`config.mk`:
```
export PLATFORM = asap7
export DESIGN_NAME = inv_sub_shift_serial
export DESIGN_NICKNAME = d
export VERILOG_FILES = /design/src/rtl/aes_pkg.sv /design/src/rtl/subByte.sv /design/src/rtl/inv_sub_shift_serial.sv
export SDC_FILE = /design/constraint.sdc
export NUM_CORES = 1
export LEC_CHECK = 0
export ABC_AREA = 1
export BUFFER_PORTS_ARGS = -buffer_cell BUFx2_ASAP7_75t_R
export CORE_ASPECT_RATIO = 1.4
export CORE_UTILIZATION = 42
export CORNER = TC
export DETAILED_ROUTE_END_ITERATION = 8
export GPL_TIMING_DRIVEN = 0
export PLACE_DENSITY = 0.62
export SLEW_MARGIN = 30
export SYNTH_ARGS = -nofsm -noshare
export SYNTH_HDL_FRONTEND = slang
export SYNTH_SLANG_ARGS = --single-unit
```
`constraint.sdc`:
```
# times in ps, capacitances in fF
create_clock -name clk -period 2140 [get_ports clk]
set_input_delay 107 -clock clk [delete_from_list [all_inputs] [get_ports clk]]
set_output_delay 107 -clock clk [all_outputs]
set_load 2 [all_outputs]
```
`src/rtl/aes_pkg.sv`:
```
// Types and byte-index helpers shared by the serial (Inv)ShiftRows/(Inv)SubBytes units.
// Byte i of a state sits at packed index NBYTES-1-i, matching the bus layout in_state[127-8i -: 8].
package aes_pkg;

    localparam int NB     = 4;
    localparam int NBYTES = 16;

    typedef logic [7:0]              byte_t;
    typedef logic [NBYTES-1:0][7:0]  state_t;

    typedef enum logic [1:0] {
        IDLE,
        RUN,
        DONE
    } fsm_state_e;

    // Column-major byte k (row k%NB, col k/NB) of InvShiftRows output comes from this input byte.
    function automatic logic [3:0] src_index(input logic [3:0] k);
        int r;
        int c;
        r = int'(k) % NB;
        c = int'(k) / NB;
        return 4'(r + NB * ((c - r + NB) % NB));
    endfunction

    function automatic logic [3:0] fwd_src_index(input logic [3:0] k);
        int r;
        int c;
        r = int'(k) % NB;
        c = int'(k) / NB;
        return 4'(r + NB * ((c + r) % NB));
    endfunction

endpackage

```
`src/rtl/subByte.sv`:
```
// AES S-box, forward or inverse selected by inv.
// Built as GF(2^8) inversion plus the affine map rather than a stored table.
module subByte
    import aes_pkg::*;
(
    input  logic  inv,
    input  byte_t in_byte,
    output byte_t out_byte
);

    function automatic byte_t rotl(input byte_t x, input int unsigned n);
        return byte_t'((x << n) | (x >> (8 - n)));
    endfunction

    function automatic byte_t gf_mul(input byte_t a, input byte_t b);
        byte_t p;
        byte_t aa;
        byte_t bb;
        p  = '0;
        aa = a;
        bb = b;
        for (int unsigned i = 0; i < 8; i++) begin
            if (bb[0]) p = p ^ aa;
            aa = {aa[6:0], 1'b0} ^ (aa[7] ? 8'h1b : 8'h00);
            bb = bb >> 1;
        end
        return p;
    endfunction

    // a^254 == a^-1 in GF(2^8), and maps 0 to 0 as the S-box requires.
    function automatic byte_t gf_inv(input byte_t a);
        byte_t p;
        byte_t r;
        p = a;
        r = 8'h01;
        for (int unsigned i = 1; i < 8; i++) begin
            p = gf_mul(p, p);
            r = gf_mul(r, p);
        end
        return r;
    endfunction

    byte_t pre;
    byte_t inv_out;

    always_comb begin
        pre      = inv ? (rotl(in_byte, 1) ^ rotl(in_byte, 3) ^ rotl(in_byte, 6) ^ 8'h05)
                       : in_byte;
        inv_out  = gf_inv(pre);
        out_byte = inv ? inv_out
                       : (inv_out ^ rotl(inv_out, 1) ^ rotl(inv_out, 2)
                          ^ rotl(inv_out, 3) ^ rotl(inv_out, 4) ^ 8'h63);
    end

endmodule

```
`src/rtl/inv_sub_shift_serial.sv`:
```
// Byte-serial InvShiftRows + InvSubBytes: one shared inverse S-box, 16 RUN cycles per state.
// The two transforms commute, so each output byte is a single lookup of a permuted input byte.
module inv_sub_shift_serial
    import aes_pkg::*;
(
    input  logic         clk,
    input  logic         rst_n,
    input  logic         in_valid,
    output logic         in_ready,
    input  logic [127:0] in_state,
    output logic         out_valid,
    input  logic         out_ready,
    output logic [127:0] out_state,
    output logic         busy
);

    fsm_state_e state_q, state_d;
    logic [3:0] cnt_q, cnt_d;
    state_t     in_buf_q, in_buf_d;
    state_t     out_q, out_d;
    logic       in_ready_q, in_ready_d;
    logic       out_valid_q, out_valid_d;
    logic       busy_q, busy_d;

    logic [3:0] src_pos;
    logic [3:0] dst_pos;
    byte_t      sbox_in;
    byte_t      sbox_out;

    always_comb begin
        src_pos = 4'(NBYTES - 1) - src_index(cnt_q);
        dst_pos = 4'(NBYTES - 1) - cnt_q;
        sbox_in = in_buf_q[src_pos];
    end

    subByte u_inv_sbox (
        .inv      (1'b1),
        .in_byte  (sbox_in),
        .out_byte (sbox_out)
    );

    always_comb begin
        state_d     = state_q;
        cnt_d       = cnt_q;
        in_buf_d    = in_buf_q;
        out_d       = out_q;
        in_ready_d  = in_ready_q;
        out_valid_d = out_valid_q;
        busy_d      = busy_q;
        unique case (state_q)
            IDLE: begin
                if (in_valid) begin
                    in_buf_d   = in_state;
                    cnt_d      = '0;
                    state_d    = RUN;
                    in_ready_d = 1'b0;
                    busy_d     = 1'b1;
                end
            end
            RUN: begin
                out_d[dst_pos] = sbox_out;
                cnt_d          = cnt_q + 4'd1;
                if (cnt_q == 4'(NBYTES - 1)) begin
                    state_d     = DONE;
                    out_valid_d = 1'b1;
                end
            end
            DONE: begin
                if (out_ready) begin
                    state_d     = IDLE;
                    out_valid_d = 1'b0;
                    busy_d      = 1'b0;
                    in_ready_d  = 1'b1;
                end
            end
            default: begin
                state_d = IDLE;
            end
        endcase
    end

    always_ff @(posedge clk or negedge rst_n) begin
        if (!rst_n) begin
            state_q     <= IDLE;
            cnt_q       <= '0;
            in_buf_q    <= '0;
            out_q       <= '0;
            in_ready_q  <= 1'b1;
            out_valid_q <= 1'b0;
            busy_q      <= 1'b0;
        end else begin
            state_q     <= state_d;
            cnt_q       <= cnt_d;
            in_buf_q    <= in_buf_d;
            out_q       <= out_d;
            in_ready_q  <= in_ready_d;
            out_valid_q <= out_valid_d;
            busy_q      <= busy_d;
        end
    end

    assign in_ready  = in_ready_q;
    assign out_valid = out_valid_q;
    assign busy      = busy_q;
    assign out_state = out_q;

endmodule

```
# Word level (Yosys, flattened, before mapping)
# Cells that the tools add are included.
# op_classes
add_sub_neg,6
n_mul,0
div,0
order_cmp,3
eq_ne,6
shift,0
n_mux,222
n_bitwise,195
reduce_logical,10
# op_table
operator,n
XOR 8 bit,184
2-to-1 mux 8 bit,107
2-to-1 mux 5 bit,92
bitwise mux 128 bit,1
binary-select mux 8 bit (select 4 bit),1
demux 8 bit (select 4 bit),1
"less-than comparator 4 x 5 -> 1 bit, second input constant",2
AND reduction 3 bit,3
2-to-1 mux 2 bit,4
2-to-1 mux 4 bit,2
bitwise OR 8 x 1 -> 8 bit,1
bitwise OR 8 x 3 -> 8 bit,1
bitwise OR 8 x 6 -> 8 bit,1
one-hot mux 4 bit (2 select lines),1
"subtractor 4 bit, first input constant",2
2-to-1 mux 7 bit,1
"NOT 1 bit, first input constant",7
2-to-1 mux 1 bit,6
2-to-1 mux 6 bit,1
"!= test 2 bit, second input constant",3
one-hot mux 1 bit (2 select lines),3
one-hot mux 2 bit (3 select lines),1
nonzero test 2 bit,3
adder 3 x 4 -> 4 bit,1
12 further kinds,13
# totals
regBits,265
latch_bits,0
ramBits,0
rom_bits,0
output_inout_bits,131
elab_cells,479
mem_count,0

# Longest topological paths before layout
# Gate-level depths: netlist (run 1).
# depth
word_depth,137
ltp_mapped,83

# Hierarchy
# From an unflattened synthesis (run 1), not the netlist that was laid out.
# unflattened
cells_unflattened,4406
hier_area_um2,536.442
# modules_own_cells
module,n_inst,cells_per_inst,area_each_um2,seq_area_each_um2
subByte,1,3027,337.658,0.000
inv_sub_shift_serial,1,1379,198.784,100.456

# Worst setup path before layout (run 1)
# OpenSTA, ideal clock, no wires.
# synth_path
path_kind,register to register
startpoint,register cnt_q[1]
endpoint,"register out_q, in the netlist out_state[69]"
t_arrival_ps,1980.6
required_ps,2114.7
path_slack_ps,134.1
stages_incl_launch_ff,70
n_path_buf,6
period_less_slack_ps,2005.9
cell_sequence,DFFASRHQNx1 > BUFx6f > INVx2 > BUFx3 > BUFx2 > AOI21x1 > OAI21x1 > AOI21x1 > NOR2x1 > NAND2x1 > AOI21x1 > NOR2x1 > BUFx3 > XOR2x2 > NAND2x1 > NAND3x1 > XNOR2x2 > NAND2x1 > (+34 left out) > OAI21x1 > NAND3x1 > AOI21x1 > NOR2x2 > NOR2x2 > XOR2x2 > NAND2x1 > AOI21x1 > NOR2x1 > NAND3x1 > NAND2x2 > XOR2x1 > XOR2x2 > NAND2x1 > XOR2x2 > XOR2x2 > BUFx6f > AOI21x1
# synth_between
elab_chain_len,134
word_cells_on_any_way,403
cone_classes,5 x add/sub; 2 x order compare; 207 x mux; 188 x bitwise; 1 x reduce/logical
# synth_rtl
element,line,text
"start, declared",inv_sub_shift_serial.sv:18,"logic [3:0] cnt_q, cnt_d;"
"start signal, assigned",inv_sub_shift_serial.sv:93,cnt_q <= cnt_d;
subtractor 2 bit,aes_pkg.sv:23,return 4'(r + NB * ((c - r + NB) % NB));
adder 2 x 1 -> 2 bit,aes_pkg.sv:23,
adder 3 x 4 -> 4 bit,aes_pkg.sv:23,
subtractor 4 bit,inv_sub_shift_serial.sv:31,src_pos = 4'(NBYTES - 1) - src_index(cnt_q);
binary-select mux 8 bit (select 4 bit),inv_sub_shift_serial.sv:33,sbox_in = in_buf_q[src_pos];
2-to-1 mux 8 bit (implied by the code),inv_sub_shift_serial.sv:33,
bitwise OR 8 x 1 -> 8 bit / bitwise OR 8 x 3 -> 8 bit (equally long branches),subByte.sv:12,return byte_t'((x << n) | (x >> (8 - n)));
XOR 8 bit (2 in series),subByte.sv:47,"pre = inv ? (rotl(in_byte, 1) ^ rotl(in_byte, 3) ^ rotl(in_byte, 6) ^ 8'h05)"
(+117 left out),-,
2-to-1 mux 8 bit,subByte.sv:23,if (bb[0]) p = p ^ aa;
XOR 8 bit,subByte.sv:23,
2-to-1 mux 8 bit,subByte.sv:23,
XOR 8 bit,subByte.sv:23,
2-to-1 mux 8 bit,subByte.sv:23,
XOR 8 bit,subByte.sv:23,
2-to-1 mux 8 bit,subByte.sv:23,
bitwise mux 128 bit *,inv_sub_shift_serial.sv:61,out_d[dst_pos] = sbox_out;
"end signal, assigned",inv_sub_shift_serial.sv:95,out_q <= out_d;
"end, declared",inv_sub_shift_serial.sv:20,"state_t out_q, out_d;"
# Every way passes the cells marked *; elsewhere a longest branch is shown, timed or not. The select of a mux whose other input is x is not followed.
# A chain may end at the register's enable or synchronous reset.

# Worst setup path in the final report (run 1)
# layout_path
startpoint,register cnt_q[0]
endpoint,"register out_q, in the netlist out_state[40]"
# layout_between
elab_chain_len,135
word_cells_on_any_way,404
cone_classes,5 x add/sub; 2 x order compare; 208 x mux; 188 x bitwise; 1 x reduce/logical
# layout_rtl
element,line
subtractor 2 bit,aes_pkg.sv:23
adder 2 x 1 -> 2 bit,aes_pkg.sv:23
adder 3 x 4 -> 4 bit,aes_pkg.sv:23
subtractor 4 bit,inv_sub_shift_serial.sv:31
binary-select mux 8 bit (select 4 bit),inv_sub_shift_serial.sv:33
2-to-1 mux 8 bit (implied by the code),inv_sub_shift_serial.sv:33
bitwise OR 8 x 1 -> 8 bit / bitwise OR 8 x 3 -> 8 bit (equally long branches),subByte.sv:12
XOR 8 bit (2 in series),subByte.sv:47
(+118 left out),-
2-to-1 mux 8 bit,subByte.sv:23
XOR 8 bit,subByte.sv:23
2-to-1 mux 8 bit,subByte.sv:23
XOR 8 bit,subByte.sv:23
2-to-1 mux 8 bit,subByte.sv:23
XOR 8 bit,subByte.sv:23
2-to-1 mux 8 bit,subByte.sv:23
bitwise mux 128 bit *,inv_sub_shift_serial.sv:61
# Marks and branches as above.

==> metrics.cfg, run 1 <==
[run_status]
outcome=complete, no violations

[cells_and_area]
multi_input_area_um2=383.2
fin_cells=5431
num_antenna_cells=0
fin_nets=5175
layout-drive-gt1-share_pct=28.48
fill_cells=6844
ff_latch_area_um2=100.5
syn2layout_area_growth_pct=16.32

[clock_tree]
h-tree-depth=1
cts_made_buffers=13
clock-root-buffer=BUFx8
clock_latency_ps=89
clk_path_buf_depth=3
clkTransAtPathRegs_ps=22
clock_sinks=265
tritoncts=done

[detailed_routing]
drtAntennaViolNets=0
drc_errors=0
drt-pass1-iter-count=4
route.m4.wl_um=864
m2_length_um=4341
routed-via-count=38010
drt_wl_total_um=12930
via_per_inst=6.999
wl_per_cell_um=2.380
m3_wirelength_um=7383
drt-initial-drc-count=441

[floorplan]
core.rowCount=152
dieArea_um2=1354
initial_utilization_pct=42.21
io_pins=263
fp.dieH_um=43.15
core-area_um2=1203
chipWidth_um=31.39

[timing]
worst_slew_pin_slew_ps=168.3
drv_slew=0
hold_viol_final=0
maxSlewHeadroom_pct=47.41
min_period_over_period_pct=97.12
fin_worst_skew_ps=11.65
hold_ws_ps=16.75
fin_crit_ps=2078
fmax_mhz=481.1
setup_violations=0

[flow_run]
maxCapViolations=0

[setup_path]
critPathMaxFanout=10
crit_type=reg2reg
timing.rr.end=out_state[40]
crit_arrival_ps=2142
critPathCaptureType=flip-flop
rr_startpoint=cnt_q[0]
cpMostUsedCell=XOR2x2
rr_worst_depth=77
worst-r2r-setup-slack_ps=62
startpoint_type=flip-flop
cp_slowest_stage_delay_ps=62
critical-path-slowest-cell=DFFASRHQNx1
cp.required_ps=2204

[global_routing]
grt_max_degree=72
grt_usage_pct=11.24
grt-ovfl-total=0
grt_pass1_wl_um=19400
grt_pass1_vias=35050

[worst_hold_path]
hold_class=in2async

[synth]
synth_common_cells=NOR2x1 (773), AOI21x1 (579), NAND2x1 (568)
synth_area_leaders=DFFASRHQNx1 (20%), NOR2x1 (13%), AOI21x1 (13%)
syn-cell-area_um2=507.9
synth_most_common_cell=NOR2x1
synth_seq_area_share_pct=19.78
synth-seq-cells=265
synth_top_flop_cell=DFFASRHQNx1
netlist.area_leader.share_pct=19.78
avgSynthCellArea_um2=0.1200
synth_cell_types=36
syn-instance-count=4233
async_flop_share_pct=100.0
yosysWarnings=1
synth_largest_area_cell=DFFASRHQNx1

[placement]
place_congestion=0.6032
hpwl_um=10590
port_buffers=262
post-place-cells=5144

[per-stage QoR]
stage          cell area [um2]  worst slack [ps]  utilization, %  TNS (ps)
2_1_floorplan            519.5             134.1               -         0
3_3_place_gp             549.7            -162.5           45.68    -17145
3_5_place_dp             551.5            -178.3           45.83    -19142
4_1_cts                  569.3            0.5163           47.31         0
5_1_grt                  590.8            -6.600           49.10    -239.2
6_report                 590.8             61.53           49.10         0
[sequential cells by signal, summed over array words and instances, names as in the netlist]
name	flops
in_ready	1
out_valid	1
cnt_q	4
in_buf_q	128
busy	1
state_q	2
out_state	128
[repair_timing]
item	CTS	global route
cloned	1	5
pin swaps	60	96
hold buffers	0	0
setup buffers	86	173
resized for setup	74	110
setup endpoints to repair	128	128
[worst max-delay path: cells and delay by family (launching register included)]
kind	cells	cell delay, ps
buffers and inverters	21	507
AO/OA/AOI/OAI	19	374
flip-flops	1	62
AND/OR/NAND/NOR	22	420
XOR/XNOR	15	647
[area by class of cell]
| cell class | instances | share of cell area (%) |
|---|---|---|
| clock buffer | 18 | 0.7675 |
| tap | 381 | 1.880 |
| clock inverter | 4 | 0.1234 |
| inverter | 443 | 3.388 |
| multi-input combinational | 3393 | 64.86 |
| tie | 265 | 1.962 |
| buffer | 135 | 2.293 |
| sequential | 265 | 17.00 |
| timing repair buffer | 527 | 7.722 |
[cells by family after synthesis]
| kind of cell | synth area share (%) |
|---|---|
| other cells | 0.008612 |
| compound gates | 27.42 |
| flops | 19.78 |
| simple gates | 30.50 |
| buf+inv | 6.169 |
| xor+xnor | 16.12 |
[how the worst max path moves through the flow]
stage,start,to,slack [ps]
global route,cnt_q[0],out_state[40],-7
detailed placement,cnt_q[1],out_state[44],-178
CTS,cnt_q[0],out_state[30],0.5
finish,cnt_q[0],out_state[40],62
global placement,cnt_q[1],out_state[12],-163
floorplan,cnt_q[1],out_state[69],134
[placed cells by master, fill, tap and decap left out, drive strengths merged]
master     count
AND2          63
AND3          36
AND4           2
AO21         228
AO22           1
AO32           2
AOI21        579
AOI211         2
BUF          680
CKINVDC        1
DFFASRHQN    265
INV          446
NAND2        604
NAND3        101
NOR2         794
NOR3          26
OA21          10
OAI21        428
OAI22          1
OR2            2
OR3            3
TIEHI        265
XNOR2        103
XOR2         408
[per-layer routing]
metal	GRT usage (%)	part of all wire, %	up-vias
M1	-	-	14880
M2	22.37	34	21340
M3	27.47	57	1558
M4	1.819	6.7	228
M5	1.955	2.6	2
M6	0	0	2
M7	0	0.0077	-
Power of run 1 is not shown: default switching activity piles up to over one toggle a cycle in this logic, so the estimate is an artifact.
==> run 2: changes to the inputs <==
--- a/config.mk
+++ b/config.mk
@@ -12,6 +12,7 @@
 export CORNER = TC
 export DETAILED_ROUTE_END_ITERATION = 8
 export GPL_TIMING_DRIVEN = 0
+export MAX_ROUTING_LAYER = M5
 export PLACE_DENSITY = 0.62
 export SLEW_MARGIN = 30
 export SYNTH_ARGS = -nofsm -noshare
==> run 2 against run 1 <==
- critical path depth increased by 1
- non-clock buffer count up 8
- hold slack got worse by 0.50 ps
- flip-flop and latch count unchanged
- die area is the same
- fmax fell by 0.16%
- final area barely moved
- utilization hardly changed
- global-route usage grew 3.4 points
- critical endpoint is now out_state[64]
==> metrics.cfg, run 2 (synthesized netlist as in run 1, its figures left out) <==
[run_status]
outcome=complete, no violations  ; unchanged

[cells_and_area]
layout_common_cells=NOR2x1 (749), AOI21x1 (579), NAND2x1 (523), OAI21x1 (428), INVx1 (416)  ; was NOR2x1 (749), AOI21x1 (579), NAND2x1 (514), OAI21x1 (428), INVx1 (416)
syn2layout_area_growth_pct=16.34  ; was 16.32%
fin_util_pct=49.10  ; about the same
layout-drive-gt1-share_pct=28.45  ; was 28.48%
final_area_um2=590.9  ; was 590.8 um2
num_antenna_cells=0  ; unchanged
final_common_cell=NOR2x1  ; unchanged
fin_nets=5183  ; was 5175
fin_cells=5439  ; was 5431

[detailed_routing]
wl_per_cell_um=2.386  ; was 2.380 um
drt-initial-drc-count=445  ; was 441
via_per_inst=6.975  ; was 6.999
drt_wl_total_um=12980  ; was 12930 um
drc_errors=0  ; unchanged
drtAntennaViolNets=0  ; unchanged
drt-pass1-iter-count=4  ; unchanged
routed-via-count=37940  ; was 38010

[clock_tree]
h-tree-depth=1  ; unchanged
cts_made_buffers=13  ; unchanged
clk_path_buf_depth=3  ; unchanged
clock_sinks=265  ; unchanged
clkTransAtPathRegs_ps=23  ; was 22 ps
clock-root-buffer=BUFx8  ; unchanged
clock_latency_ps=89  ; about the same
ctsHoldBuffers=0  ; unchanged
tritoncts=done  ; unchanged

[floorplan]
core.rowCount=152  ; unchanged
initial_utilization_pct=42.21  ; unchanged
dieArea_um2=1354  ; unchanged
fp.dieH_um=43.15  ; unchanged
core-area_um2=1203  ; unchanged
io_pins=263  ; unchanged
chipWidth_um=31.39  ; unchanged

[timing]
hold_viol_final=0  ; unchanged
fin_crit_ps=2082  ; was 2078 ps
drv_slew=0  ; unchanged
fin_worst_skew_ps=11.24  ; was 11.65 ps
fmax_mhz=480.3  ; was 481.1 MHz
min_period_over_period_pct=97.28  ; was 97.12%
worst_slew_pin_slew_ps=158.2  ; was 168.3 ps
maxSlewHeadroom_pct=50.56  ; was 47.41%
setup_violations=0  ; unchanged

[placement]
place_congestion=0.6671  ; was 0.6032
port_buffers=262  ; unchanged
post-place-cells=5144  ; unchanged
dpl_cell_area_um2=551.5  ; unchanged
hpwl_um=10590  ; unchanged

[setup_path]
crit_type=reg2reg  ; unchanged
cp_slowest_stage_delay_ps=62  ; about the same
critPathMaxFanout=10  ; unchanged
critical_path.top_delay_family=XOR/XNOR gates  ; unchanged
critPathCaptureType=flip-flop  ; unchanged
critical-path-slowest-cell=DFFASRHQNx1  ; unchanged
startpoint_type=flip-flop  ; unchanged
cp.required_ps=2216  ; was 2204 ps
crit_arrival_ps=2158  ; was 2142 ps
critPathBufInv=19  ; was 21

[flow_run]
maxCapViolations=0  ; unchanged

[global_routing]
grt_pass1_vias=35010  ; was 35050
grt_pass1_wl_um=19380  ; was 19400 um
grt-ovfl-total=0  ; unchanged
grt_usage_pct=14.63  ; was 11.24%
grt_max_degree=72  ; unchanged

[worst_hold_path]
hold_class=in2async  ; unchanged

run 2: metal layers:
layer | wire [um] | up-vias | track usage [%]
M7 | 0 | - | -
M5 | 313 | 0 | 1.858
M4 | 831 | 220 | 1.785
M3 | 7462 | 1528 | 27.56
M6 | 0 | 0 | -
M1 | - | 14900 | -
M2 | 4371 | 21280 | 22.36
run 2: per-stage QoR:
| stage | setup TNS [ps] | hold WS (ps) | setup slack [ps] |
|---|---|---|---|
| final | 0 | 16.25 | 58.15 |
| after global routing | -326.7 | 14.30 | -8.906 |
| after CTS | 0 | 12.61 | 1.870 |
| after detailed placement | -19243 | 69.36 | -179.2 |
| after global placement | -17246 | 69.03 | -163.3 |
| after floorplan | 0 | 73.36 | 134.1 |
run 2: worst paths after layout:
check,end,from,slack [ps],cells after the start
worst max-delay path,out_state[64],cnt_q[0],58,78
worst min-delay path,in_buf_q[65],rst_n,16,1
worst max register to register,out_state[64],cnt_q[0],58,78
worst min register to register,out_state[52],out_state[52],69,3
max in group asynchronous,out_state[19],rst_n,1905,4
min in group clk,in_buf_q[104],in_state[104],35,2
run 2: worst register-to-register path, delay by kind of cell, from the launching register on:
| kind | cells | stage delay [ps] |
|---|---|---|
| buffers and inverters | 19 | 493 |
| XOR/XNOR | 14 | 547 |
| AND/OR/NAND/NOR | 26 | 539 |
| flip-flops | 1 | 62 |
| AO/OA/AOI/OAI | 19 | 430 |
run 2: cell type report:
type,count,area [um2]
Multi-Input combinational cell,3393,382.7
Buffer,134,13.05
Tie cell,265,11.59
Timing Repair Buffer,536,46.71
Tap cell,381,11.11
Sequential cell,265,100.5
Clock inverter,4,0.7290
Inverter,443,20.00
Fill cell,6821,612.5
Clock buffer,18,4.534
run 2: timing repair:
| action | 4_1_cts | 5_1_grt |
|---|---|---|
| gates resized for setup | 76 | 93 |
| setup buffers | 87 | 182 |
| cloned | 1 | 4 |
| pin swaps | 56 | 92 |
| endpoints found under the setup margin | 128 | 128 |
Power of run 2 is left out for the same reason.
==> run 3: changes to the inputs <==
--- a/config.mk
+++ b/config.mk
@@ -5,7 +5,7 @@
 export SDC_FILE = /design/constraint.sdc
 export NUM_CORES = 1
 export LEC_CHECK = 0
-export ABC_AREA = 1
+export ABC_AREA = 0
 export BUFFER_PORTS_ARGS = -buffer_cell BUFx2_ASAP7_75t_R
 export CORE_ASPECT_RATIO = 1.4
 export CORE_UTILIZATION = 42
==> run 3 against run 2 <==
- routed wire length fell by 12%
- flip-flop and latch count did not move
- setup slack got worse by 24 ps
- register-to-register slack got worse by 24 ps
- hold slack got worse by 4.4 ps
- clock-buffer cell count rose by 2
- fmax fell by 1.1%
- critical path depth fell by 22
- synthesized area fell by 17%
- final area fell by 20%
- critical endpoint is now out_state[35]
==> metrics.cfg, run 3 <==
[floorplan]
chipWidth_um=28.71  ; was 31.39 um
initial_utilization_pct=42.22  ; was 42.21%
io_pins=263  ; unchanged
dieArea_um2=1131  ; was 1354 um2
core-area_um2=993.9  ; was 1203 um2
fp.dieH_um=39.40  ; was 43.15 um
core.rowCount=138  ; was 152

[timing]
hold_viol_final=0  ; unchanged
min_period_over_period_pct=98.40  ; was 97.28%
fin_setup_tns_ps=0  ; unchanged
setup_violations=0  ; unchanged
fin_worst_skew_ps=8.244  ; was 11.24 ps
hold_ws_ps=11.85  ; was 16.25 ps
worst_slew_pin_slew_ps=159.4  ; was 158.2 ps
fin_crit_ps=2106  ; was 2082 ps
fmax_mhz=474.9  ; was 480.3 MHz
maxSlewHeadroom_pct=50.20  ; was 50.56%
drv_slew=0  ; unchanged

[synth]
synth_top_flop_cell=DFFASRHQNx1  ; unchanged
yosysWarnings=1  ; unchanged
synth_seq_area_share_pct=23.94  ; was 19.78%
synth_area_leaders=DFFASRHQNx1 (24%), XNOR2x2 (17%), AO21x1 (7.7%)  ; was DFFASRHQNx1 (20%), NOR2x1 (13%), AOI21x1 (13%)
syn-cell-area_um2=419.6  ; was 507.9 um2
async_flop_share_pct=100.0  ; unchanged
synth-seq-cells=265  ; unchanged
synth_common_cells=XNOR2x2 (453), AO21x1 (368), AND2x2 (289)  ; was NOR2x1 (773), AOI21x1 (579), NAND2x1 (568)
avgSynthCellArea_um2=0.1337  ; was 0.1200 um2
syn-instance-count=3139  ; was 4233
synth_cell_types=48  ; was 36
synth_most_common_cell=XNOR2x2  ; was NOR2x1
netlist.area_leader.share_pct=23.94  ; was 19.78%
synth_largest_area_cell=DFFASRHQNx1  ; unchanged

[detailed_routing]
drtAntennaViolNets=0  ; unchanged
wl_per_cell_um=2.803  ; was 2.386 um
drc_errors=0  ; unchanged
via_per_inst=7.729  ; was 6.975
routed-via-count=31370  ; was 37940
drt_wl_total_um=11380  ; was 12980 um
drt-initial-drc-count=578  ; was 445
drt-pass1-iter-count=4  ; unchanged

[setup_path]
rr_startpoint=cnt_q[1]  ; was cnt_q[0]
crit_arrival_ps=2185  ; was 2158 ps
timing.rr.end=out_state[35]  ; was out_state[64]
startpoint_type=flip-flop  ; unchanged
crit_type=reg2reg  ; unchanged
critPathCaptureType=flip-flop  ; unchanged
cp_slowest_stage_delay_ps=74  ; was 62 ps
critPathMaxFanout=10  ; unchanged
rr_worst_depth=56  ; was 78
cp.required_ps=2219  ; was 2216 ps
worst-r2r-setup-slack_ps=34  ; was 58 ps
cpMostUsedCell=XNOR2x1
critical-path-slowest-cell=DFFASRHQNx1  ; unchanged
critical_path.top_delay_family=XOR/XNOR gates  ; unchanged
critPathBufInv=8  ; was 19

[cells_and_area]
layout-drive-gt1-share_pct=48.29  ; was 28.45%
fin_nets=3836  ; was 5183
final_common_cell=XNOR2x2  ; was NOR2x1
layout_common_cells=XNOR2x2 (453), BUFx2 (392), AO21x1 (368), AND2x2 (288)  ; was NOR2x1 (749), AOI21x1 (579), NAND2x1 (523), OAI21x1 (428), INVx1 (416)
syn2layout_area_growth_pct=12.15  ; was 16.34%
num_antenna_cells=0  ; unchanged

[global_routing]
grt_max_degree=68  ; was 72
grt_pass1_wl_um=16500  ; was 19380 um
grt_usage_pct=15.08  ; was 14.63%
grt_pass1_vias=27880  ; was 35010
grt-ovfl-total=0  ; unchanged

[clock_tree]
tritoncts=done  ; unchanged
clock-root-buffer=BUFx8  ; unchanged
ctsHoldBuffers=0  ; unchanged
cts_made_buffers=15  ; was 13
clkTransAtPathRegs_ps=21  ; was 23 ps
clock_latency_ps=89  ; about the same
clock_sinks=265  ; unchanged
clk_path_buf_depth=3  ; unchanged
h-tree-depth=1  ; unchanged

[placement]
port_buffers=262  ; unchanged
hpwl_um=9061  ; was 10590 um
place_congestion=0.6719  ; was 0.6671

[flow_run]
maxCapViolations=0  ; unchanged

[worst_hold_path]
hold_class=in2async  ; unchanged

[run_status]
outcome=complete, no violations  ; unchanged

## run 3: worst register-to-register path: cells and delay by family, from the launching register on
kind | cells | stage delay (ps)
xor+xnor | 20 | 760
compound gates | 16 | 583
simple gates | 12 | 438
buf+inv | 8 | 244
flops | 1 | 74
## run 3: stage by stage
step	instance area (um2)	instances	worst slack [ps]	util [%]
after floorplan	431.2	3403	209.6	-
after global placement	460.4	4011	-7.708	46.32
after detailed placement	462.2	4015	-12.14	46.50
after CTS	468.8	4043	15.56	47.16
after global routing	470.6	4059	-0.1927	47.35
final	470.6	4059	34.22	47.35
## run 3: cells by family after synthesis
family / synth area share (%)
other: 0.01042
AND/OR/NAND/NOR: 21.14
flip-flops: 23.94
adder cells (fa/ha/maj): 0.03127
AO/OA/AOI/OAI: 27.56
buffers and inverters: 5.132
XOR/XNOR: 22.19
## run 3: layout make-up
type / count / area [um2]
well taps: 346 / 10.09
flip-flops and latches: 265 / 100.5
fillers: 5411 / 523.3
tie cells: 265 / 11.59
multi-input cells: 2527 / 297.9
inverters: 172 / 7.582
plain buffers: 174 / 14.13
clock buffers: 20 / 5.103
repair buffers: 284 / 22.64
clock inverters: 6 / 1.152
## run 3: timing repair
item / 4_1_cts / 5_1_grt
cloned: 0 / 0
pin swaps: 0 / 19
setup endpoints to repair: 52 / 79
gates resized for setup: 1 / 14
setup buffers: 2 / 16
## run 3: worst max-delay path by stage
stage | endpoint | slack [ps] | depth (start not counted) | start
floorplan | out_state[60] | 210 | 54 | cnt_q[0]
global placement | out_state[57] | -8 | 55 | cnt_q[0]
detailed placement | out_state[57] | -12 | 55 | cnt_q[0]
CTS | out_state[65] | 16 | 53 | cnt_q[2]
global route | out_state[19] | -0.2 | 57 | cnt_q[1]
finish | out_state[35] | 34 | 56 | cnt_q[1]
## run 3: layer usage
layer / vias up / routed length [um] / global-route usage (%) / part of all wire (%)
M2: 18080 / 4049 / 24.34 / 36
M5: 0 / 327 / 2.204 / 2.9
M6: 0 / 0 / - / 0
M7: - / 0 / - / 0
M4: 201 / 588 / 0.9351 / 5.2
M3: 1443 / 6412 / 27.84 / 56
M1: 11650 / - / - / -
Power of run 3 is left out for the same reason.
